## config.mk

```make
export PLATFORM = asap7
export DESIGN_NAME = hazard_pattern_decoder_flat
export DESIGN_NICKNAME = d
export VERILOG_FILES = /design/src/rtl/hazard_pkg.sv /design/src/rtl/hazard_pattern_decoder_if.sv /design/src/rtl/hazard_transition_classify.sv /design/src/rtl/hazard_pattern_decoder.sv /design/src/flat_wrapper.sv
export SDC_FILE = /design/constraint.sdc
export NUM_CORES = 1
export LEC_CHECK = 0
export BUFFER_PORTS_ARGS = -buffer_cell BUFx2_ASAP7_75t_R
export CAP_MARGIN = 20
export CORE_MARGIN = 1
export CORE_UTILIZATION = 29
export CORNER = BC
export CTS_BUF_LIST = BUFx8_ASAP7_75t_R BUFx16f_ASAP7_75t_R
export CTS_CLUSTER_SIZE = 40
export DETAILED_ROUTE_END_ITERATION = 12
export HOLD_SLACK_MARGIN = 8.0
export PLACE_DENSITY = 0.46
export SLEW_MARGIN = 20
export SYNTH_ARGS = -nofsm -noshare
export SYNTH_HDL_FRONTEND = slang
export SYNTH_SLANG_ARGS = --single-unit
```

## constraint.sdc

```tcl
# times in ps, capacitances in fF
create_clock -name clk -period 200 [get_ports clk]
set_input_delay 10 -clock clk [delete_from_list [all_inputs] [get_ports clk]]
set_output_delay 10 -clock clk [all_outputs]
set_load 5 [all_outputs]
```

## src/rtl/hazard_pkg.sv

```systemverilog
// rtl/hazard_pkg.sv - shared types and pattern constants for the hazard pattern decoder
package hazard_pkg;

  localparam logic [2:0] PAT_A = 3'b101;
  localparam logic [2:0] PAT_B = 3'b010;
  localparam logic [2:0] PAT_C = 3'b001;
  localparam logic [2:0] PAT_D = 3'b100;

  // mode_t and xclass_t share encodings so a confirmed class maps directly onto a mode
  typedef enum logic [1:0] {
    MODE_CALM  = 2'd0,
    MODE_SEQ01 = 2'd1,
    MODE_SEQ10 = 2'd2
  } mode_t;

  typedef enum logic [1:0] {
    X_CALM    = 2'd0,
    X_SEQ01   = 2'd1,
    X_SEQ10   = 2'd2,
    X_INVALID = 2'd3
  } xclass_t;

  typedef enum logic [1:0] {
    ST_IDLE   = 2'd0,
    ST_TRACK  = 2'd1,
    ST_LOCKED = 2'd2
  } dec_state_t;

  function automatic logic is_legal(input logic [2:0] p);
    return (p == PAT_A) || (p == PAT_B) || (p == PAT_C) || (p == PAT_D);
  endfunction

endpackage

```

## src/rtl/hazard_pattern_decoder_if.sv

```systemverilog
// rtl/hazard_pattern_decoder_if.sv - pattern input and recovered-mode outputs of the decoder
interface hazard_pattern_decoder_if #(
  parameter int ERR_W = 8
);
  logic             pat_valid;
  logic [2:0]       pat;
  logic [1:0]       mode;
  logic             locked;
  logic             lock_evt;
  logic             err;
  logic [ERR_W-1:0] err_count;

  modport master (
    output pat_valid, pat,
    input  mode, locked, lock_evt, err, err_count
  );

  modport slave (
    input  pat_valid, pat,
    output mode, locked, lock_evt, err, err_count
  );
endinterface

```

## src/rtl/hazard_transition_classify.sv

```systemverilog
// rtl/hazard_transition_classify.sv - combinational classification of a (prev, cur) pattern pair
module hazard_transition_classify
  import hazard_pkg::*;
(
  input  logic [2:0] prev,
  input  logic [2:0] cur,
  output xclass_t    xclass
);

  always_comb begin
    xclass = X_INVALID;
    if (is_legal(prev) && is_legal(cur)) begin
      // every legal pattern may return to A; repeats of A fall through to INVALID
      if (cur == PAT_A && prev != PAT_A) begin
        xclass = X_CALM;
      end else begin
        case ({prev, cur})
          {PAT_A, PAT_B}: xclass = X_CALM;
          {PAT_A, PAT_C},
          {PAT_C, PAT_B},
          {PAT_B, PAT_D},
          {PAT_D, PAT_C}: xclass = X_SEQ01;
          {PAT_A, PAT_D},
          {PAT_D, PAT_B},
          {PAT_B, PAT_C},
          {PAT_C, PAT_D}: xclass = X_SEQ10;
          default:        xclass = X_INVALID;
        endcase
      end
    end
  end

endmodule

```

## src/rtl/hazard_pattern_decoder.sv

```systemverilog
// rtl/hazard_pattern_decoder.sv - recovers controller mode from the hazard pattern stream and flags illegal traffic
module hazard_pattern_decoder
  import hazard_pkg::*;
#(
  parameter int LOCK_COUNT = 3,
  parameter int ERR_W      = 8
) (
  input  logic                     clk,
  input  logic                     reset,
  hazard_pattern_decoder_if.slave  bus
);

  localparam int             CW    = $clog2(LOCK_COUNT + 1);
  localparam logic [CW-1:0]  LC_V  = CW'(LOCK_COUNT);
  localparam logic [CW-1:0]  ONE_V = CW'(1);

  dec_state_t       state;
  logic [2:0]       prev_pat;
  xclass_t          cand;
  logic [CW-1:0]    cnt;
  mode_t            mode_r;
  logic             locked_r;
  logic             lock_evt_r;
  logic             err_r;
  logic [ERR_W-1:0] err_count_r;

  xclass_t          xclass;
  logic [CW-1:0]    cnt_next;
  logic [ERR_W-1:0] err_count_inc;

  hazard_transition_classify u_classify (
    .prev   (prev_pat),
    .cur    (bus.pat),
    .xclass (xclass)
  );

  // a run only continues if it was already started; cnt == 0 means history was broken
  always_comb begin
    cnt_next = ONE_V;
    if (xclass == cand && cnt != '0) begin
      cnt_next = (cnt == LC_V) ? cnt : cnt + ONE_V;
    end
  end

  assign err_count_inc = (&err_count_r) ? err_count_r : err_count_r + 1'b1;

  always_ff @(posedge clk) begin
    if (reset) begin
      state       <= ST_IDLE;
      prev_pat    <= 3'b000;
      cand        <= X_CALM;
      cnt         <= '0;
      mode_r      <= MODE_CALM;
      locked_r    <= 1'b0;
      lock_evt_r  <= 1'b0;
      err_r       <= 1'b0;
      err_count_r <= '0;
    end else begin
      lock_evt_r <= 1'b0;
      err_r      <= 1'b0;
      if (bus.pat_valid) begin
        if (state == ST_IDLE) begin
          if (is_legal(bus.pat)) begin
            prev_pat <= bus.pat;
            cnt      <= '0;
            state    <= ST_TRACK;
          end else begin
            err_r       <= 1'b1;
            err_count_r <= err_count_inc;
          end
        end else if (xclass == X_INVALID) begin
          err_r       <= 1'b1;
          err_count_r <= err_count_inc;
          locked_r    <= 1'b0;
          cnt         <= '0;
          if (is_legal(bus.pat)) begin
            prev_pat <= bus.pat;
            state    <= ST_TRACK;
          end else begin
            state    <= ST_IDLE;
          end
        end else begin
          prev_pat <= bus.pat;
          cand     <= xclass;
          cnt      <= cnt_next;
          if (cnt_next == LC_V) begin
            locked_r   <= 1'b1;
            mode_r     <= mode_t'(xclass);
            state      <= ST_LOCKED;
            lock_evt_r <= !locked_r;
          end else begin
            locked_r   <= 1'b0;
            state      <= ST_TRACK;
          end
        end
      end
    end
  end

  assign bus.mode      = mode_r;
  assign bus.locked    = locked_r;
  assign bus.lock_evt  = lock_evt_r;
  assign bus.err       = err_r;
  assign bus.err_count = err_count_r;

endmodule

```

## src/flat_wrapper.sv

```systemverilog
// flat-port wrapper written by rule: the top's interface ports become plain ports
module hazard_pattern_decoder_flat import hazard_pkg::*;
#(
  parameter int LOCK_COUNT = 3,
  parameter int ERR_W      = 8
)
  (clk, reset, bus_pat_valid, bus_pat, bus_mode, bus_locked, bus_lock_evt, bus_err, bus_err_count);
  hazard_pattern_decoder_if #(.ERR_W(ERR_W)) bus_i ();
  input  logic clk;
  input  logic reset;
  input wire logic [$bits(bus_i.pat_valid)-1:0] bus_pat_valid;
  input wire logic [$bits(bus_i.pat)-1:0] bus_pat;
  output wire logic [$bits(bus_i.mode)-1:0] bus_mode;
  output wire logic [$bits(bus_i.locked)-1:0] bus_locked;
  output wire logic [$bits(bus_i.lock_evt)-1:0] bus_lock_evt;
  output wire logic [$bits(bus_i.err)-1:0] bus_err;
  output wire logic [$bits(bus_i.err_count)-1:0] bus_err_count;
  assign bus_i.pat_valid = bus_pat_valid;
  assign bus_i.pat = bus_pat;
  assign bus_mode = bus_i.mode;
  assign bus_locked = bus_i.locked;
  assign bus_lock_evt = bus_i.lock_evt;
  assign bus_err = bus_i.err;
  assign bus_err_count = bus_i.err_count;
  hazard_pattern_decoder #(.LOCK_COUNT(LOCK_COUNT), .ERR_W(ERR_W)) u_core (.clk(clk), .reset(reset), .bus(bus_i));
endmodule
```

## asap7_excerpts/config.mk

```make
# Excerpt of asap7/config.mk
# The design's config.mk overrides what is set with ?=.
export DONT_USE_CELLS          = *x1p*_ASAP7* *xp*_ASAP7*
export DONT_USE_CELLS          += SDF* ICG*
export IO_PLACER_H             ?= M4
export IO_PLACER_V             ?= M5
export MIN_ROUTING_LAYER       ?= M2
export MIN_CLK_ROUTING_LAYER   ?= M4
export MAX_ROUTING_LAYER       ?= M7
```

## asap7_excerpts/tech.lef

```lef
# Excerpt of asap7/lef/asap7_tech_1x_201209.lef
LAYER M1
  TYPE ROUTING ;
  DIRECTION VERTICAL ;
  PITCH 0.036 ;
  WIDTH 0.018 ;
END M1
LAYER M2
  TYPE ROUTING ;
  DIRECTION HORIZONTAL ;
  WIDTH 0.018 ;
  PITCH 0.045 0.036 ;
END M2
LAYER M3
  TYPE ROUTING ;
  DIRECTION VERTICAL ;
  PITCH 0.036 ;
  WIDTH 0.018 ;
END M3
LAYER M4
  TYPE ROUTING ;
  DIRECTION HORIZONTAL ;
  PITCH 0.048 ;
  WIDTH 0.024 ;
END M4
LAYER M5
  TYPE ROUTING ;
  DIRECTION VERTICAL ;
  PITCH 0.048 ;
  WIDTH 0.024 ;
END M5
LAYER M6
  TYPE ROUTING ;
  DIRECTION HORIZONTAL ;
  PITCH 0.064 ;
  WIDTH 0.032 ;
END M6
LAYER M7
  TYPE ROUTING ;
  DIRECTION VERTICAL ;
  PITCH 0.064 ;
  WIDTH 0.032 ;
  TYPE ROUTING ;
  DIRECTION VERTICAL ;
END M7
# Excerpt of asap7/lef/asap7sc7p5t_28_R_1x_220121a.lef
SITE asap7sc7p5t
  CLASS CORE ;
  SIZE 0.054 BY 0.270 ;
END asap7sc7p5t
```

## asap7_excerpts/setRC.tcl

```tcl
# Excerpt of asap7/setRC.tcl
# kohm/um and fF/um, for estimates until the routed wires are extracted.
set_layer_rc -layer M2 -resistance 4.62311E-02 -capacitance 1.84542E-01
set_layer_rc -layer M3 -resistance 3.63251E-02 -capacitance 1.53955E-01
set_layer_rc -layer M4 -resistance 2.03083E-02 -capacitance 1.89434E-01
set_layer_rc -layer M5 -resistance 1.93005E-02 -capacitance 1.71593E-01
set_layer_rc -layer M6 -resistance 1.18619E-02 -capacitance 1.76146E-01
set_layer_rc -layer M7 -resistance 1.25311E-02 -capacitance 1.47030E-01
set_wire_rc -signal -resistance 3.23151E-02 -capacitance 1.73323E-01
set_wire_rc -clock -resistance 5.13971E-02 -capacitance 1.44549E-01
```

## asap7_excerpts/cells.lib

```liberty
/* An excerpt, not the whole library; the values are those that the flow read. It holds, for a
   selection of cell families, the type with the most total area after synthesis of the first run.
   Some cells of the worst setup path after synthesis of the first run are included. Delay tables
   are given for some arcs of that path, cut to the rows and columns near its slews and loads. Where
   several tables fit an arc's edges, the slowest sets its delay; tables that set no delay on this
   path are left out. Units and nominal conditions, the same in each file, are given once.
   Everything else is left out. */
/* asap7/lib/NLDM/asap7sc7p5t_INVBUF_RVT_FF_nldm_220122.lib.gz */
library (asap7sc7p5t_INVBUF_RVT_FF_nldm_211120) {
  delay_model : table_lookup;
  capacitive_load_unit (1,ff);
  leakage_power_unit : "1pW";
  time_unit : "1ps";
  voltage_unit : "1V";
  nom_temperature : 0;
  nom_voltage : 0.77;
  operating_conditions (PVT_0P77V_0C) {
    process : 1;
    temperature : 0;
    voltage : 0.77;
  }
  lu_table_template (delay_template_7x7_x1) {
    variable_1 : input_net_transition;
    variable_2 : total_output_net_capacitance;
  }
  cell (BUFx4f_ASAP7_75t_R) {
    area : 0.11664;
    pin (Y) {
      direction : output;
      function : "A";
      max_capacitance : 184.32;
      timing () {
        related_pin : "A";
        timing_sense : positive_unate;
        timing_type : combinational;
        cell_fall (delay_template_7x7_x1) {
          index_1 ("10, 20, 40");
          index_2 ("2.88, 5.76, 11.52, 23.04");
          values ( \
            "14.5053, 16.6978, 20.4654, 27.4395", \
            "17.5658, 19.7144, 23.497, 30.4303", \
            "22.1217, 24.4244, 28.3201, 35.3996" \
          );
        }
      }
    }
    pin (A) {
      direction : input;
      capacitance : 1.08995;
      rise_capacitance : 1.08995;
      fall_capacitance : 1.08939;
    }
  }
  cell (INVx1_ASAP7_75t_R) {
    area : 0.04374;
    pin (Y) {
      direction : output;
      function : "!A";
      max_capacitance : 46.08;
      timing () {
        related_pin : "A";
        timing_sense : negative_unate;
        timing_type : combinational;
        cell_fall (delay_template_7x7_x1) {
          index_1 ("10, 20");
          index_2 ("1.44, 2.88, 5.76");
          values ( \
            "7.93671, 11.3697, 17.9746", \
            "10.1602, 14.3589, 21.2492" \
          );
        }
      }
    }
    pin (A) {
      direction : input;
      capacitance : 0.683716;
      rise_capacitance : 0.683678;
      fall_capacitance : 0.683716;
    }
  }
}
/* asap7/lib/NLDM/asap7sc7p5t_OA_RVT_FF_nldm_211120.lib.gz */
library (asap7sc7p5t_OA_RVT_FF_nldm_211120) {
  lu_table_template (delay_template_7x7_x1) {
    variable_1 : input_net_transition;
    variable_2 : total_output_net_capacitance;
  }
  cell (OA211x2_ASAP7_75t_R) {
    area : 0.11664;
    pin (Y) {
      direction : output;
      function : "(A1 * B * C) + (A2 * B * C)";
      max_capacitance : 92.16;
      timing () {
        related_pin : "C";
        timing_sense : positive_unate;
        timing_type : combinational;
        when : "(A1 * A2 * B)";
        cell_fall (delay_template_7x7_x1) {
          index_1 ("10, 20, 40");
          index_2 ("1.44, 2.88");
          values ( \
            "28.6706, 31.5883", \
            "31.9513, 34.8739", \
            "39.046, 41.9706" \
          );
        }
      }
    }
    pin (A1) {
      direction : input;
      capacitance : 0.541166;
      rise_capacitance : 0.536639;
      fall_capacitance : 0.541166;
    }
    pin (A2) {
      direction : input;
      capacitance : 0.570419;
      rise_capacitance : 0.570067;
      fall_capacitance : 0.570419;
    }
    pin (B) {
      direction : input;
      capacitance : 0.437017;
      rise_capacitance : 0.437017;
      fall_capacitance : 0.430291;
    }
    pin (C) {
      direction : input;
      capacitance : 0.447261;
      rise_capacitance : 0.447261;
      fall_capacitance : 0.439142;
    }
  }
  cell (OAI21x1_ASAP7_75t_R) {
    area : 0.11664;
    leakage_power () {
      value : 91.5746;
    }
    pin (Y) {
      direction : output;
      function : "(!A1 * !A2) + (!B)";
      max_capacitance : 46.08;
    }
    pin (A1) {
      direction : input;
      capacitance : 1.23921;
      rise_capacitance : 1.23921;
      fall_capacitance : 1.22492;
    }
    pin (A2) {
      direction : input;
      capacitance : 1.07892;
      rise_capacitance : 1.07761;
      fall_capacitance : 1.07892;
    }
    pin (B) {
      direction : input;
      capacitance : 1.37889;
      rise_capacitance : 1.37827;
      fall_capacitance : 1.37889;
    }
  }
}
/* asap7/lib/NLDM/asap7sc7p5t_SIMPLE_RVT_FF_nldm_211120.lib.gz */
library (asap7sc7p5t_SIMPLE_RVT_FF_nldm_250407) {
  lu_table_template (delay_template_7x7) {
    variable_1 : input_net_transition;
    variable_2 : total_output_net_capacitance;
  }
  cell (AND3x2_ASAP7_75t_R) {
    area : 0.10206;
    pin (Y) {
      direction : output;
      function : "(A * B * C)";
      max_capacitance : 92.16;
      timing () {
        related_pin : "C";
        timing_sense : positive_unate;
        timing_type : combinational;
        cell_rise (delay_template_7x7) {
          index_1 ("10, 20");
          index_2 ("1.44, 2.88");
          values ( \
            "21.5565, 24.4839", \
            "22.8341, 25.763" \
          );
        }
      }
    }
    pin (A) {
      direction : input;
      capacitance : 0.654126;
      rise_capacitance : 0.653265;
      fall_capacitance : 0.654126;
    }
    pin (B) {
      direction : input;
      capacitance : 0.612335;
      rise_capacitance : 0.612335;
      fall_capacitance : 0.60135;
    }
    pin (C) {
      direction : input;
      capacitance : 0.645518;
      rise_capacitance : 0.645518;
      fall_capacitance : 0.633676;
    }
  }
  cell (OR3x1_ASAP7_75t_R) {
    area : 0.08748;
    cell_leakage_power : 72.8067;
    leakage_power () {
      value : 72.8067;
    }
    pin (Y) {
      direction : output;
      function : "(A) + (B) + (C)";
      max_capacitance : 46.08;
    }
    pin (A) {
      direction : input;
      capacitance : 0.653695;
      rise_capacitance : 0.653695;
      fall_capacitance : 0.652467;
    }
    pin (B) {
      direction : input;
      capacitance : 0.613187;
      rise_capacitance : 0.60146;
      fall_capacitance : 0.613187;
    }
    pin (C) {
      direction : input;
      capacitance : 0.646268;
      rise_capacitance : 0.633163;
      fall_capacitance : 0.646268;
    }
  }
  cell (OR4x1_ASAP7_75t_R) {
    area : 0.10206;
    pin (Y) {
      direction : output;
      function : "(A) + (B) + (C) + (D)";
      max_capacitance : 46.08;
      timing () {
        related_pin : "B";
        timing_sense : positive_unate;
        timing_type : combinational;
        cell_fall (delay_template_7x7) {
          index_1 ("10, 20");
          index_2 ("0.72, 1.44");
          values ( \
            "24.6858, 27.5613", \
            "26.8262, 29.6945" \
          );
        }
      }
    }
    pin (A) {
      direction : input;
      capacitance : 0.65693;
      rise_capacitance : 0.65693;
      fall_capacitance : 0.65538;
    }
    pin (B) {
      direction : input;
      capacitance : 0.613645;
      rise_capacitance : 0.602144;
      fall_capacitance : 0.613645;
    }
    pin (C) {
      direction : input;
      capacitance : 0.612334;
      rise_capacitance : 0.599666;
      fall_capacitance : 0.612334;
    }
    pin (D) {
      direction : input;
      capacitance : 0.630443;
      rise_capacitance : 0.61667;
      fall_capacitance : 0.630443;
    }
  }
}
/* asap7/lib/NLDM/asap7sc7p5t_SEQ_RVT_FF_nldm_220123.lib */
library (asap7sc7p5t_SEQ_RVT_FF_nldm_220123) {
  cell (DFFHQNx1_ASAP7_75t_R) {
    area : 0.2916;
    leakage_power () {
      value : 150.698;
    }
    pin (QN) {
      direction : output;
      function : "IQN";
      max_capacitance : 46.08;
    }
    pin (CLK) {
      direction : input;
      capacitance : 0.52201;
      rise_capacitance : 0.517449;
      fall_capacitance : 0.52201;
    }
    pin (D) {
      direction : input;
      capacitance : 0.62135;
      rise_capacitance : 0.62135;
      fall_capacitance : 0.619256;
    }
    ff (IQN,IQNN) {
      clocked_on : "CLK";
      next_state : "!D";
    }
  }
}
```

Yosys cells after proc, flatten, opt, wreduce, memory -nomap -nowiden
Cells that the tools add are included.

Multiplexer cells: 25. Multipliers: 0. $lt $le $gt $ge: 0. Divide/modulo/power cells: 0. Equal/unequal tests: 24. Reduce and logical (&&, ||, !) cells: 23. Add/subtract/negate cells: 2. Bitwise logic cells: 4. Shift operators: 0.

Operators by type and width (count): two-way mux 8 bit (4); == test 6 bit (second input constant) (5); two-way mux 2 bit (11); == test 3 bit (second input constant) (4); == test 6 x 4 -> 1 bit (second input constant) (2); == test 6 x 5 -> 1 bit (second input constant) (2); two-way mux 3 bit (3); adder 8 x 1 -> 8 bit (second input constant) (1); AND reduction 8 bit (1); OR reduction 4 bit (2); == test 2 bit (second input constant) (3); == test 3 x 1 -> 1 bit (second input constant) (2); == test 3 x 2 -> 1 bit (second input constant) (2); logical OR 1 bit (6); two-way mux 1 bit (6); one-hot mux 2 bit (3 select lines) (1); AND reduction 3 bit (2); OR reduction 5 bit (1); inequality test 2 bit (second input constant) (2); inverter 1 bit (4); AND reduction 2 bit (2); AND reduction 4 bit (1); nonzero test 2 bit (2); logical AND 1 bit (3); 6 further kinds (6).

Memories: 0. Latch bits: 0. Bits in read-only memories: 0. Flip-flop bits (word level): 22. Memory bits (writable): 0. Input port bits: 6. Word-level logic and storage cells: 87. Output and inout bits: 13.

Longest topological paths before layout
Gate-level depths: netlist of the first run.

Word-level depth: 13. Depth in mapped cells: 9. Depth with buffers taken out: 7.

By module
Synthesis of the first run repeated with hierarchy kept, for this count alone.

Cell total of the unflattened synthesis: 149. Area, all modules: 18.881 µm².

Modules (own cells, without submodules): hazard_pattern_decoder (cells each 129, area an instance 17.190 µm², instances 1, seq. area each 6.415 µm²); hazard_transition_classify (cells each 20, area an instance 1.691 µm², instances 1, seq. area each 0.000 µm²).

Worst setup path after synthesis of the first run
OpenSTA, ideal clock, no wires.

Kind: reg-to-reg. Start: reg u_core.prev_pat[2]. End: reg u_core.err_count_r[6], in the netlist u_core.bus.err_count[6]. Data arrival time: 212.4 ps. Period minus slack after synthesis: 227.6 ps. Setup slack: -27.6 ps. Setup time: 15.2 ps. Buffers on the path: 1. Stages on the path, launching flop included: 9. Data required time: 184.8 ps. Path through: DFFHQNx1 > INVx1 > OA211x2 > OA211x2 > OR4x1 > AO21x1 > BUFx4f > OAI21x1 > AND3x2.

Longest elaborated chain between the ends: 9. Elaborated cells between the ends (all ways): 27. Those cells by class: 15 x eq/ne; 3 x mux; 9 x reduce/logical.

RTL lines: start, declared (RTL line hazard_pattern_decoder.sv:18) `logic [2:0] prev_pat;`; start signal, assigned (RTL line hazard_pattern_decoder.sv:64) `prev_pat <= bus.pat;`; start signal, assigned (RTL line hazard_pattern_decoder.sv:77) `prev_pat <= bus.pat;`; start signal, assigned (RTL line hazard_pattern_decoder.sv:83) `prev_pat <= bus.pat;`; branches (longest 5 deep; another with == test 6 bit); two-way mux 2 bit (*) (RTL line hazard_transition_classify.sv:12) `if (is_legal(prev) && is_legal(cur)) begin`; == test 2 bit (*) (RTL line hazard_pattern_decoder.sv:71) `end else if (xclass == X_INVALID) begin`; nonzero test 2 bit (no line) (*); AND reduction 3 bit (no line) (*); end signal, assigned (RTL line hazard_pattern_decoder.sv:69) `err_count_r <= err_count_inc;`; end signal, assigned (RTL line hazard_pattern_decoder.sv:73) `err_count_r <= err_count_inc;`; end, declared (RTL line hazard_pattern_decoder.sv:25) `logic [ERR_W-1:0] err_count_r;`.

Every way passes the cells marked *. A chain may end at the register's enable or synchronous reset.

Worst setup path in the final report of the first run
Start: reg u_core.prev_pat[0]. End: reg u_core.state[1].

Longest elaborated chain between the ends: 13. Elaborated cells between the ends (all ways): 32. Those cells by class: 17 x eq/ne; 7 x mux; 8 x reduce/logical.

RTL lines: branches (longest 5 deep; another with == test 6 bit); two-way mux 2 bit (*) (RTL line hazard_transition_classify.sv:12); == test 2 bit (RTL line hazard_pattern_decoder.sv:40) `if (xclass == cand && cnt != '0) begin`; logical AND 1 bit (RTL line hazard_pattern_decoder.sv:40); two-way mux 2 bit (RTL line hazard_pattern_decoder.sv:40); == test 2 bit (RTL line hazard_pattern_decoder.sv:86) `if (cnt_next == LC_V) begin`; two-way mux 2 bit (RTL line hazard_pattern_decoder.sv:86); two-way mux 2 bit (*) (RTL line hazard_pattern_decoder.sv:71); two-way mux 2 bit (*) (RTL line hazard_pattern_decoder.sv:62) `if (state == ST_IDLE) begin`; end signal, assigned (RTL line hazard_pattern_decoder.sv:66) `state <= ST_TRACK;`; end signal, assigned (RTL line hazard_pattern_decoder.sv:78) `state <= ST_TRACK;`; end signal, assigned (RTL line hazard_pattern_decoder.sv:89) `state <= ST_LOCKED;`; end, declared (RTL line hazard_pattern_decoder.sv:17) `dec_state_t state;`.

Marks and branches as above.

Cells and area after synthesis of the first run, for the excerpt's cell types
Instances and area: DFFHQNx1 (count 22, total area 6.415 µm²); OAI21x1 (count 11, total area 1.283 µm²); OA211x2 (count 9, total area 1.050 µm²); OR3x1 (count 12, total area 1.050 µm²); INVx1 (count 20, total area 0.875 µm²); OR4x1 (count 2, total area 0.204 µm²); BUFx4f (count 1, total area 0.117 µm²); AND3x2 (count 1, total area 0.102 µm²); types not in the excerpt (28) (count 85, total area 8.981 µm²); all cells (count 163, total area 20.077 µm²).

Slew, load and delay along the worst setup path after synthesis of the first run
OpenSTA, ideal clock, no wires.

Kind: reg-to-reg. Clock arrival at the launching flip-flop: 0.0 ps.

Arcs: DFFHQNx1 (timing arc CLK to QN, transitions rise to rise, input transition 0.0 ps, fanout 3, load capacitance 1.86 fF, arc delay 37.1 ps, arrival at the output 37.1 ps); INVx1 (timing arc A to Y, transitions rise to fall, input transition 19.9 ps, fanout 6, load capacitance 3.97 fF, arc delay 16.9 ps, arrival at the output 54.1 ps); OA211x2 (timing arc C to Y, transitions fall to fall, input transition 23.0 ps, fanout 2, load capacitance 1.78 fF, arc delay 33.7 ps, arrival at the output 87.8 ps); OA211x2 (timing arc A1 to Y, transitions fall to fall, input transition 12.2 ps, fanout 2, load capacitance 1.27 fF, arc delay 23.5 ps, arrival at the output 111.3 ps); OR4x1 (timing arc B to Y, transitions fall to fall, input transition 10.8 ps, fanout 2, load capacitance 1.21 fF, arc delay 26.8 ps, arrival at the output 138.1 ps); AO21x1 (timing arc A2 to Y, transitions fall to fall, input transition 12.5 ps, fanout 4, load capacitance 3.73 fF, arc delay 23.5 ps, arrival at the output 161.7 ps); BUFx4f (timing arc A to Y, transitions fall to fall, input transition 21.3 ps, fanout 10, load capacitance 7.82 fF, arc delay 21.4 ps, arrival at the output 183.0 ps); OAI21x1 (timing arc A2 to Y, transitions fall to rise, input transition 13.3 ps, fanout 1, load capacitance 0.65 fF, arc delay 9.2 ps, arrival at the output 192.2 ps); AND3x2 (timing arc C to Y, transitions rise to rise, input transition 12.5 ps, fanout 1, load capacitance 0.62 fF, arc delay 20.2 ps, arrival at the output 212.4 ps).

Data arrival time: 212.4 ps. Data required time: 184.8 ps. Setup slack: -27.6 ps.

==> results.py, run 1 <==
metrics = {
    "status": {
        "status": "finished, violations left",
        "violations": "setup timing",
    },
    "global_route": {
        "grt_pass1_wl_um": 701,
        "grt_pass1_vias": 1594,
        "grt_max_degree": 14,
        "grt_overflow_total": 0,
        "track_usage_pct": 4.923,
    },
    "floorplanning": {
        "floorplan.core_area_um2": 66.92,
        "chipHeight_um": 10.32,
        "rows": 30,
        "ioPinCount": 19,
        "die_area_um2": 106.5,
        "die-width_um": 10.32,
        "start_util_pct": 30.00,
    },
    "worst_hold_path": {
        "min-delay-start": "reset",
        "worst_hold_path_type": "input pin to flip-flop",
    },
    "timing": {
        "final-hold-violation-count": 0,
        "setup_slack_ps": -17.53,
        "fin_skew_ps": 1.931,
        "rsz0062_at_grt": "yes",
        "setup_violations": 14,
        "finalHoldWorstSlack_ps": 11.63,
        "slew_headroom_pct": 81.86,
        "finalMaxSlewViolations": 0,
        "period_share_pct": 108.8,
        "clock.fmax_mhz": 4597,
        "min_period_ps": 217.5,
        "worst_slew_pin_slew_ps": 58.03,
    },
    "detailed_routing": {
        "dr_total_vias": 1611,
        "dr.pass1.iters": 3,
        "wl_per_cell_um": 1.438,
        "drt_iter0_markers": 40,
        "drt_wl_total_um": 404,
        "post_drt_via_cell_ratio": 5.733,
        "drc_errors": 0,
        "drtAntennaViolNets": 0,
    },
    "setup_path": {
        "cp_top_family": "simple AND/OR/NAND/NOR gates",
        "critical_path_class": "flip-flop to flip-flop",
        "critPathRequiredTime_ps": 227,
        "crit_path_start_kind": "flip-flop",
        "startpoint": "u_core.prev_pat[0]",
        "cp_data_arrival_time_ps": 245,
        "slowest_delay_ps": 55,
        "path_cells": "BUFx6f -> OR3x1 -> AO21x1 -> AND3x1 -> OA33x2 -> OR4x2 -> NAND2x2",
        "worst_r2r_startpoint": "u_core.prev_pat[0]",
        "path_buf_inv": 1,
        "end_kind": "flip-flop",
        "cp_slowest_cell": "DFFHQNx2",
        "worstPathMaxFanout": 6,
    },
    "logic_synthesis": {
        "synth.yosys.seq_area_share_pct": 31.95,
        "synth_area_um2": 20.08,
        "netlist_top_cells_count": "22 x DFFHQNx1, 20 x INVx1, 12 x OR3x1",
        "synth_top_cell_area_share_pct": 31.95,
        "yosys.cell_types.count": 36,
        "yosysTopAreaCell": "DFFHQNx1",
        "ys_ff_latch": 22,
        "ys_warn_count": 1,
        "yosys.cell_count.top_type": "DFFHQNx1",
        "synth.top_cells.by_area": "DFFHQNx1 32%, OAI21x1 6.4%, OA211x2 5.2%",
        "synthArstFlopShare_pct": 0,
        "synth-main-ff-cell": "DFFHQNx1",
        "avgSynthCellArea_um2": 0.1232,
        "netlist_instances": 163,
        "synth_fp_nets": 169,
    },
    "finish": {
        "drive_above_1_share_pct": 51.58,
        "fill_cells": 339,
        "antenna_cells": 0,
        "area_growth_pct": 34.86,
        "final_cell_area_um2": 27.08,
        "fin_nets": 228,
    },
    "power_and_ir_drop": {
        "p_int_uw": 292.9,
        "switching_share_pct": 27.30,
        "p_comb_share_pct": 24.1,
        "p_leak_uw": 0.01915,
        "p_switching_uw": 110.0,
        "power_frac_clock_pct": 32.1,
        "powerDensity_nw_per_um2": 14880,
        "p_total_uw": 402.9,
        "seq_power_share_pct": 43.8,
        "peakVddDrop_mv": 3.592,
    },
    "clock_tree": {
        "clkTransAtPathRegs_ps": 13,
        "numCtsBuffers": 3,
        "clockRootBuffer": "BUFx8",
        "worstSkewPairLatency_ps": 35,
        "cts_tree": "built",
        "cts.sinks": 22,
        "cts_buffer_depth": 2,
        "htreeDepth": 1,
    },
    "job": {
        "maxCapViolCount": 0,
    },
    "placed_design": {
        "postPlaceCellArea_um2": 25.31,
        "io_buffers": 18,
        "routabilityCongestion": 0.5115,
        "hpwl_um": 315.8,
        "place_ws_ps": -26.96,
    },
}
==> registers in the layout, indices dropped and copies added, names as in the netlist <==
name	cells
u_core.cand	2
u_core.cnt	2
u_core.bus.err_count	8
u_core.state	2
u_core.bus.lock_evt	1
u_core.bus.err	1
u_core.bus.mode	2
u_core.bus.locked	1
u_core.prev_pat	3
==> metal layers <==
layer  global-route usage, %  routed length [µm]
M2                     11.15                 179
M3                     9.897                 195
M4                     1.123                  18
M5                     1.597                  10
M6                         0                   0
M7                         0                   0
==> path summary, 6_finish.rpt <==
path	depth (start not counted)	slack, ps	to
max	7	-18	u_core.state[1]
min reg2reg	3	44	u_core.bus.mode[1]
min	4	12	u_core.state[1]
max reg2reg	7	-18	u_core.state[1]
==> what timing repair did <==
item | in CTS | in global routing
resized for setup | 5 | 0
hold endpoints to repair | 11 | 0
setup endpoints to repair | 16 | 15
hold buffers | 5 | 0
setup buffers | 3 | 4
pin swaps | 11 | 6
cloned | 1 | 0
==> final cells by class <==
type	instances	area, µm²	area share [%]
Clock buffer	3	0.5249	1.939
Multi-Input combinational cell	112	12.15	44.86
Sequential cell	22	6.430	23.75
Tap cell	60	1.750	6.462
Inverter	23	1.123	4.146
Clock inverter	1	0.07290	0.2693
Timing Repair Buffer	60	5.030	18.58
==> tightest hold or removal path, cell delays in order <==
cell and delay, ps:
BUFx2 10, BUFx2 15, OR3x1 16, NAND2x2 6
==> cell families (layout without fill, tap and decap cells) <==
family,after synthesis,count (layout),synth area share [%]
AND/OR/NAND/NOR,56,56,26.58
buffers and inverters,30,87,9.078
XOR/XNOR,4,4,3.195
AO/OA/AOI/OAI,51,52,29.19
flip-flops,22,22,31.95
==> power groups by stage <==
stage               registers (µW)  logic [µW]  clock network [µW]
floorplan                      182        67.0                   0
global placement               181        89.4                   0
detailed placement             182        90.2                   0
CTS                            176        95.8                 131
global route                   176         101                 136
finish                         176        97.2                 129
==> through the flow <==
step	utilization (%)	std cells	setup TNS [ps]
finish	40.46	281	-135.8
global route	40.46	281	-212.2
CTS	40.07	278	-119.4
detailed placement	37.82	266	-273.8
global placement	37.82	266	-228.6
floorplan	-	163	-190.2
==> layout by cell type (no fill, tap or decap), drive strengths merged, types with 3 or more instances in the layout <==
cell	count
AND3	9
DFFHQN	22
INV	24
AO21	12
NOR2	6
AOI21	6
OA21	8
OR4	3
OAI21	11
OR2	4
OR3	12
AND2	10
NAND2	8
BUF	63
XNOR2	4
OA211	9
Note: power is estimated with default switching activity, not from simulation.
==> run 2: changes to the inputs <==
--- a/config.mk
+++ b/config.mk
@@ -5,8 +5,9 @@
 export SDC_FILE = /design/constraint.sdc
 export NUM_CORES = 1
 export LEC_CHECK = 0
-export BUFFER_PORTS_ARGS = -buffer_cell BUFx2_ASAP7_75t_R
+export BUFFER_PORTS_ARGS = -buffer_cell BUFx4_ASAP7_75t_R
 export CAP_MARGIN = 20
+export CORE_ASPECT_RATIO = 0.9
 export CORE_MARGIN = 1
 export CORE_UTILIZATION = 29
 export CORNER = BC
==> run 2 against run 1 <==
The run still ends with setup timing unresolved. Global-route usage increased by 0.17 points. Design area shrank 2.4%. Cell count down 5.3%. Power decreased by 2.1%. Fmax grew 0.11%. Die area about the same. Combinational power is 2.3% lower. Clock skew is 0.78 ps lower. Setup slack better by 0.24 ps. First-iteration DRC count rose by 28%. Sequential share of layout area grew 0.58 points. Core utilization shrank 0.24 points. Critical path type unchanged.
==> results.py, run 2 (synthesized netlist as in run 1, its figures left out) <==
metrics = {
    "status": {
        "status": "finished, violations left",
        "violations": "setup timing",
    },
    "timing": {
        "worst_slew_pin_slew_ps": 60.79,
        "finalMaxSlewViolations": 0,
        "slew_headroom_pct": 81.00,
        "setup_slack_ps": -17.29,
        "clock.fmax_mhz": 4602,
        "fin_setup_tns_ps": -105.8,
        "period_share_pct": 108.6,
        "fin_skew_ps": 1.151,
        "final-hold-violation-count": 0,
        "min_period_ps": 217.3,
        "setup_violations": 13,
        "rsz0062_at_grt": "yes",
    },
    "finish": {
        "final_cell_mix": "28 x BUFx3, 21 x DFFHQNx1, 19 x INVx1",
        "area_growth_pct": 31.66,
        "final-instance-count-excl-fill": 266,
        "largest_reg_flops": 8,
        "final_common_cell": "BUFx3",
        "final_util_pct": 40.22,
        "multi_input_area_um2": 12.15,
        "seqCellArea_um2": 6.430,
        "antenna_cells": 0,
        "fill_cells": 345,
        "fin_nets": 218,
        "drive_above_1_share_pct": 49.05,
    },
    "power_and_ir_drop": {
        "powerDensity_nw_per_um2": 14920,
        "p_leak_uw": 0.01860,
        "peakVddDrop_mv": 4.538,
        "p_total_uw": 394.4,
    },
    "global_route": {
        "grt_pass1_wl_um": 697,
        "grt_max_degree": 14,
        "grt_pass1_vias": 1547,
        "grt_overflow_total": 0,
        "track_usage_pct": 5.092,
    },
    "detailed_routing": {
        "wl_per_cell_um": 1.541,
        "dr_wl_m4_um": 21,
        "drt_iter0_markers": 51,
        "drtAntennaViolNets": 0,
        "drt-m2-wl_um": 176,
        "wl_m3_um": 202,
        "drc_errors": 0,
        "post_drt_via_cell_ratio": 5.925,
        "dr.pass1.iters": 4,
        "drt_wl_total_um": 410,
        "dr_total_vias": 1576,
    },
    "setup_path": {
        "end_kind": "flip-flop",
        "critPathRequiredTime_ps": 228,
        "cp_data_arrival_time_ps": 245,
        "worstPathMaxFanout": 6,
        "critical_path_class": "flip-flop to flip-flop",
        "crit_path_start_kind": "flip-flop",
    },
    "placed_design": {
        "routabilityCongestion": 0.5148,
        "placed_cells": 256,
        "hpwl_um": 314.4,
        "io_buffers": 18,
    },
    "floorplanning": {
        "chipHeight_um": 9.893,
        "floorplan.core_area_um2": 65.73,
        "die_area_um2": 106.5,
        "ioPinCount": 19,
        "rows": 28,
        "start_util_pct": 30.55,
        "die-width_um": 10.77,
    },
    "worst_hold_path": {
        "worst_hold_path_type": "input pin to flip-flop",
    },
    "job": {
        "maxCapViolCount": 0,
    },
    "clock_tree": {
        "cts_tree": "built",
        "numCtsBuffers": 3,
        "clkTransAtPathRegs_ps": 13,
        "cts_buffer_depth": 2,
        "worstSkewPairLatency_ps": 34,
        "cts.sinks": 22,
        "clockRootBuffer": "BUFx8",
        "htreeDepth": 1,
    },
}
==> run 2: what timing repair did <==
item                                    in CTS  in global routing
endpoints found under the setup margin      16                 15
gates cloned                                 1                  0
pin swaps                                   10                  2
endpoints found under the hold margin        9                  0
setup buffers                                2                  0
resized for setup                            3                  0
hold buffers                                 4                  0
==> run 2: metal layers <==
metal  vias to the layer above  part of all wire, %  GRT usage [%]
M7                           -                    0              0
M6                           0                    0              0
M5                           0                  2.4          1.542
M4                          10                  5.1          1.166
M3                          53                   49          10.36
M2                         856                   43          11.57
M1                         657                    -              -
==> run 2: power by group <==
| part | switching, µW | internal, µW | leakage, µW |
|---|---|---|---|
| logic | 46.8 | 48.2 | 0.0145 |
| registers | 3.62 | 173 | 0.00366 |
| clock network | 54.7 | 68.4 | 0.000457 |
==> run 2: path summary, 6_finish.rpt <==
path	startpoint	endpoint	slack (ps)	cells after the start
worst max register to register	u_core.prev_pat[0]	u_core.state[1]	-17	7
worst max-delay path	u_core.prev_pat[0]	u_core.state[1]	-17	7
worst min-delay path	bus_pat[2]	u_core.prev_pat[2]	10	3
worst min register to register	u_core.bus.mode[0]	u_core.bus.mode[0]	44	3
==> run 2: cell type report <==
type                            instances  area share [%]
Multi-Input combinational cell        112           45.95
Timing Repair Buffer                   50           17.32
Inverter                               23           4.247
Sequential cell                        22           24.32
Clock buffer                            3           1.986
Tap cell                               56           6.178
==> run 2: worst max-delay path: stages, from the launching register on <==
cell      delay, ps
DFFHQNx2         53
BUFx3            20
OR3x1            20
AO21x1           18
AND3x1           16
OA33x2           33
OR4x2            39
NAND2x2           9
==> run 2: metrics by stage <==
step	setup slack, ps	area (µm²)	hold slack, ps
global route	-21.74	26.43	10.61
finish	-17.29	26.43	9.914
CTS	-17.06	26.43	9.359
global placement	-26.35	25.19	30.74
detailed placement	-28.17	25.19	30.81
floorplan	-23.27	20.21	23.68
==> run 3: changes to the inputs <==
--- a/config.mk
+++ b/config.mk
@@ -6,7 +6,7 @@
 export NUM_CORES = 1
 export LEC_CHECK = 0
 export BUFFER_PORTS_ARGS = -buffer_cell BUFx4_ASAP7_75t_R
-export CAP_MARGIN = 20
+export CAP_MARGIN = 10
 export CORE_ASPECT_RATIO = 0.9
 export CORE_MARGIN = 1
 export CORE_UTILIZATION = 29
==> constraint.sdc (replaced) <==
# times in ps, capacitances in fF
create_clock -name clk -period 200 [get_ports clk]
set_input_delay 30 -clock clk [delete_from_list [all_inputs] [get_ports clk]]
set_output_delay 30 -clock clk [all_outputs]
set_load 5 [all_outputs]
==> run 3 against run 2 <==
The flow still finishes with violations (setup timing). Power is essentially flat. Core utilization grew 0.51 points. Highest routed layer unchanged. First-iteration DRC count shrank 69%.
==> results.py, run 3 (synthesized netlist as in run 1, its figures left out) <==
metrics = {
    "status": {
        "status": "finished, violations left",
        "violations": "setup timing",
    },
    "floorplanning": {
        "ioPinCount": 19,
        "rows": 28,
        "die_area_um2": 106.5,
        "floorplan.core_area_um2": 65.73,
        "chipHeight_um": 9.893,
        "start_util_pct": 30.55,
        "die-width_um": 10.77,
    },
    "detailed_routing": {
        "drtAntennaViolNets": 0,
        "dr_total_vias": 1580,
        "post_drt_via_cell_ratio": 5.896,
        "drt_iter0_markers": 16,
        "drc_errors": 0,
        "wl_per_cell_um": 1.474,
        "dr.pass1.iters": 2,
        "drt_wl_total_um": 395,
    },
    "timing": {
        "fin_setup_tns_ps": -154.8,
        "finalMaxSlewViolations": 0,
        "final-hold-violation-count": 0,
        "setup_violations": 16,
        "fin_skew_ps": 1.715,
        "clock.fmax_mhz": 4583,
        "slew_headroom_pct": 81.61,
        "period_share_pct": 109.1,
        "rsz0062_at_grt": "yes",
        "setup_slack_ps": -18.20,
        "worst_slew_pin_slew_ps": 58.86,
        "min_period_ps": 218.2,
        "finalHoldWorstSlack_ps": 13.42,
    },
    "setup_path": {
        "end_kind": "flip-flop",
        "cp_data_arrival_time_ps": 246,
        "critPathRequiredTime_ps": 227,
        "path_cells": "BUFx6f -> INVx5 -> AND2x4 -> OR5x1 -> AO31x2 -> OA33x2 -> OR4x2 -> NAND2x2",
        "path_buf_inv": 2,
        "slowest_delay_ps": 39,
        "cp_slowest_cell": "DFFHQNx1",
        "cp_top_family": "simple AND/OR/NAND/NOR gates",
        "critical_path_class": "flip-flop to flip-flop",
        "worstPathMaxFanout": 7,
        "crit_path_start_kind": "flip-flop",
    },
    "clock_tree": {
        "numCtsBuffers": 3,
        "clkTransAtPathRegs_ps": 12,
        "worstSkewPairLatency_ps": 34,
        "cts.sinks": 22,
        "cts_tree": "built",
        "cts_hold_buf": 0,
        "cts_buffer_depth": 2,
        "htreeDepth": 1,
        "clockRootBuffer": "BUFx8",
    },
    "finish": {
        "area_growth_pct": 33.33,
        "final_cell_mix": "30 x BUFx3, 22 x DFFHQNx1, 19 x INVx1",
        "fill_cells": 360,
        "antenna_cells": 0,
        "drive_above_1_share_pct": 48.58,
        "final_cell_area_um2": 26.77,
        "fin_nets": 220,
        "largest_reg_flops": 8,
        "final_common_cell": "BUFx3",
    },
    "global_route": {
        "grt_pass1_vias": 1513,
        "grt_pass1_wl_um": 676,
        "track_usage_pct": 4.855,
        "grt_overflow_total": 0,
        "grt_max_degree": 13,
    },
    "power_and_ir_drop": {
        "p_total_uw": 394.7,
        "p_leak_uw": 0.01939,
        "peakVddDrop_mv": 3.731,
        "powerDensity_nw_per_um2": 14750,
    },
    "placed_design": {
        "hpwl_um": 313.9,
        "io_buffers": 18,
        "postPlaceCellArea_um2": 25.57,
        "routabilityCongestion": 0.5196,
    },
    "job": {
        "maxCapViolCount": 0,
    },
    "worst_hold_path": {
        "worst_hold_path_type": "input pin to flip-flop",
    },
}
## run 3: through the flow
step	utilization (%)	worst slack, ps	cells
6_report	40.73	-18.20	268
5_1_grt	40.73	-24.09	268
4_1_cts	40.59	-20.84	267
3_5_place_dp	38.91	-26.73	259
3_3_place_gp	38.91	-25.75	259
2_1_floorplan	-	-23.27	163
## run 3: report_power, final
| group | switching (µW) | internal [µW] |
|---|---|---|
| combinational | 47.7 | 50.7 |
| clock | 52.6 | 68.3 |
| sequential | 2.79 | 172 |
| total | 103 | 292 |
## run 3: worst register-to-register path, stage delays in order (launching register included)
cell and delay (ps):
DFFHQNx1 39, BUFx6f 17, INVx5 7, AND2x4 13
OR5x1 39, AO31x2 18, OA33x2 31, OR4x2 39
NAND2x2 9
## run 3: final cells by class
class / count / area (µm²) / share of cell area (%)
Tap cell: 56 / 1.633 / 6.100
Inverter: 23 / 1.137 / 4.248
Clock buffer: 3 / 0.5249 / 1.961
Multi-Input combinational cell: 112 / 12.01 / 44.88
Sequential cell: 22 / 6.415 / 23.97
Timing Repair Buffer: 52 / 5.045 / 18.85
## run 3: worst paths after layout
| path | start | endpoint | slack, ps | cells past startpoint |
|---|---|---|---|---|
| max | u_core.prev_pat[0] | u_core.state[1] | -18 | 8 |
| max reg2reg | u_core.prev_pat[0] | u_core.state[1] | -18 | 8 |
| min reg2reg | u_core.bus.mode[1] | u_core.bus.mode[1] | 44 | 3 |
| min | reset | u_core.bus.locked | 13 | 2 |
## run 3: timing repair
item | 4_1_cts | 5_1_grt
setup endpoints to repair | 15 | 15
pin swaps | 12 | 8
setup buffers | 4 | 1
gates resized for setup | 4 | 0
gates cloned | 1 | 0
hold endpoints to repair | 0 | 0
## run 3: metal layers
layer	track usage (%)	vias up	routed length, µm
M1	-	662	-
M2	10.97	853	172
M3	9.807	53	191
M4	1.244	12	19
M5	1.502	0	12
M6	0	0	0
M7	0	-	0
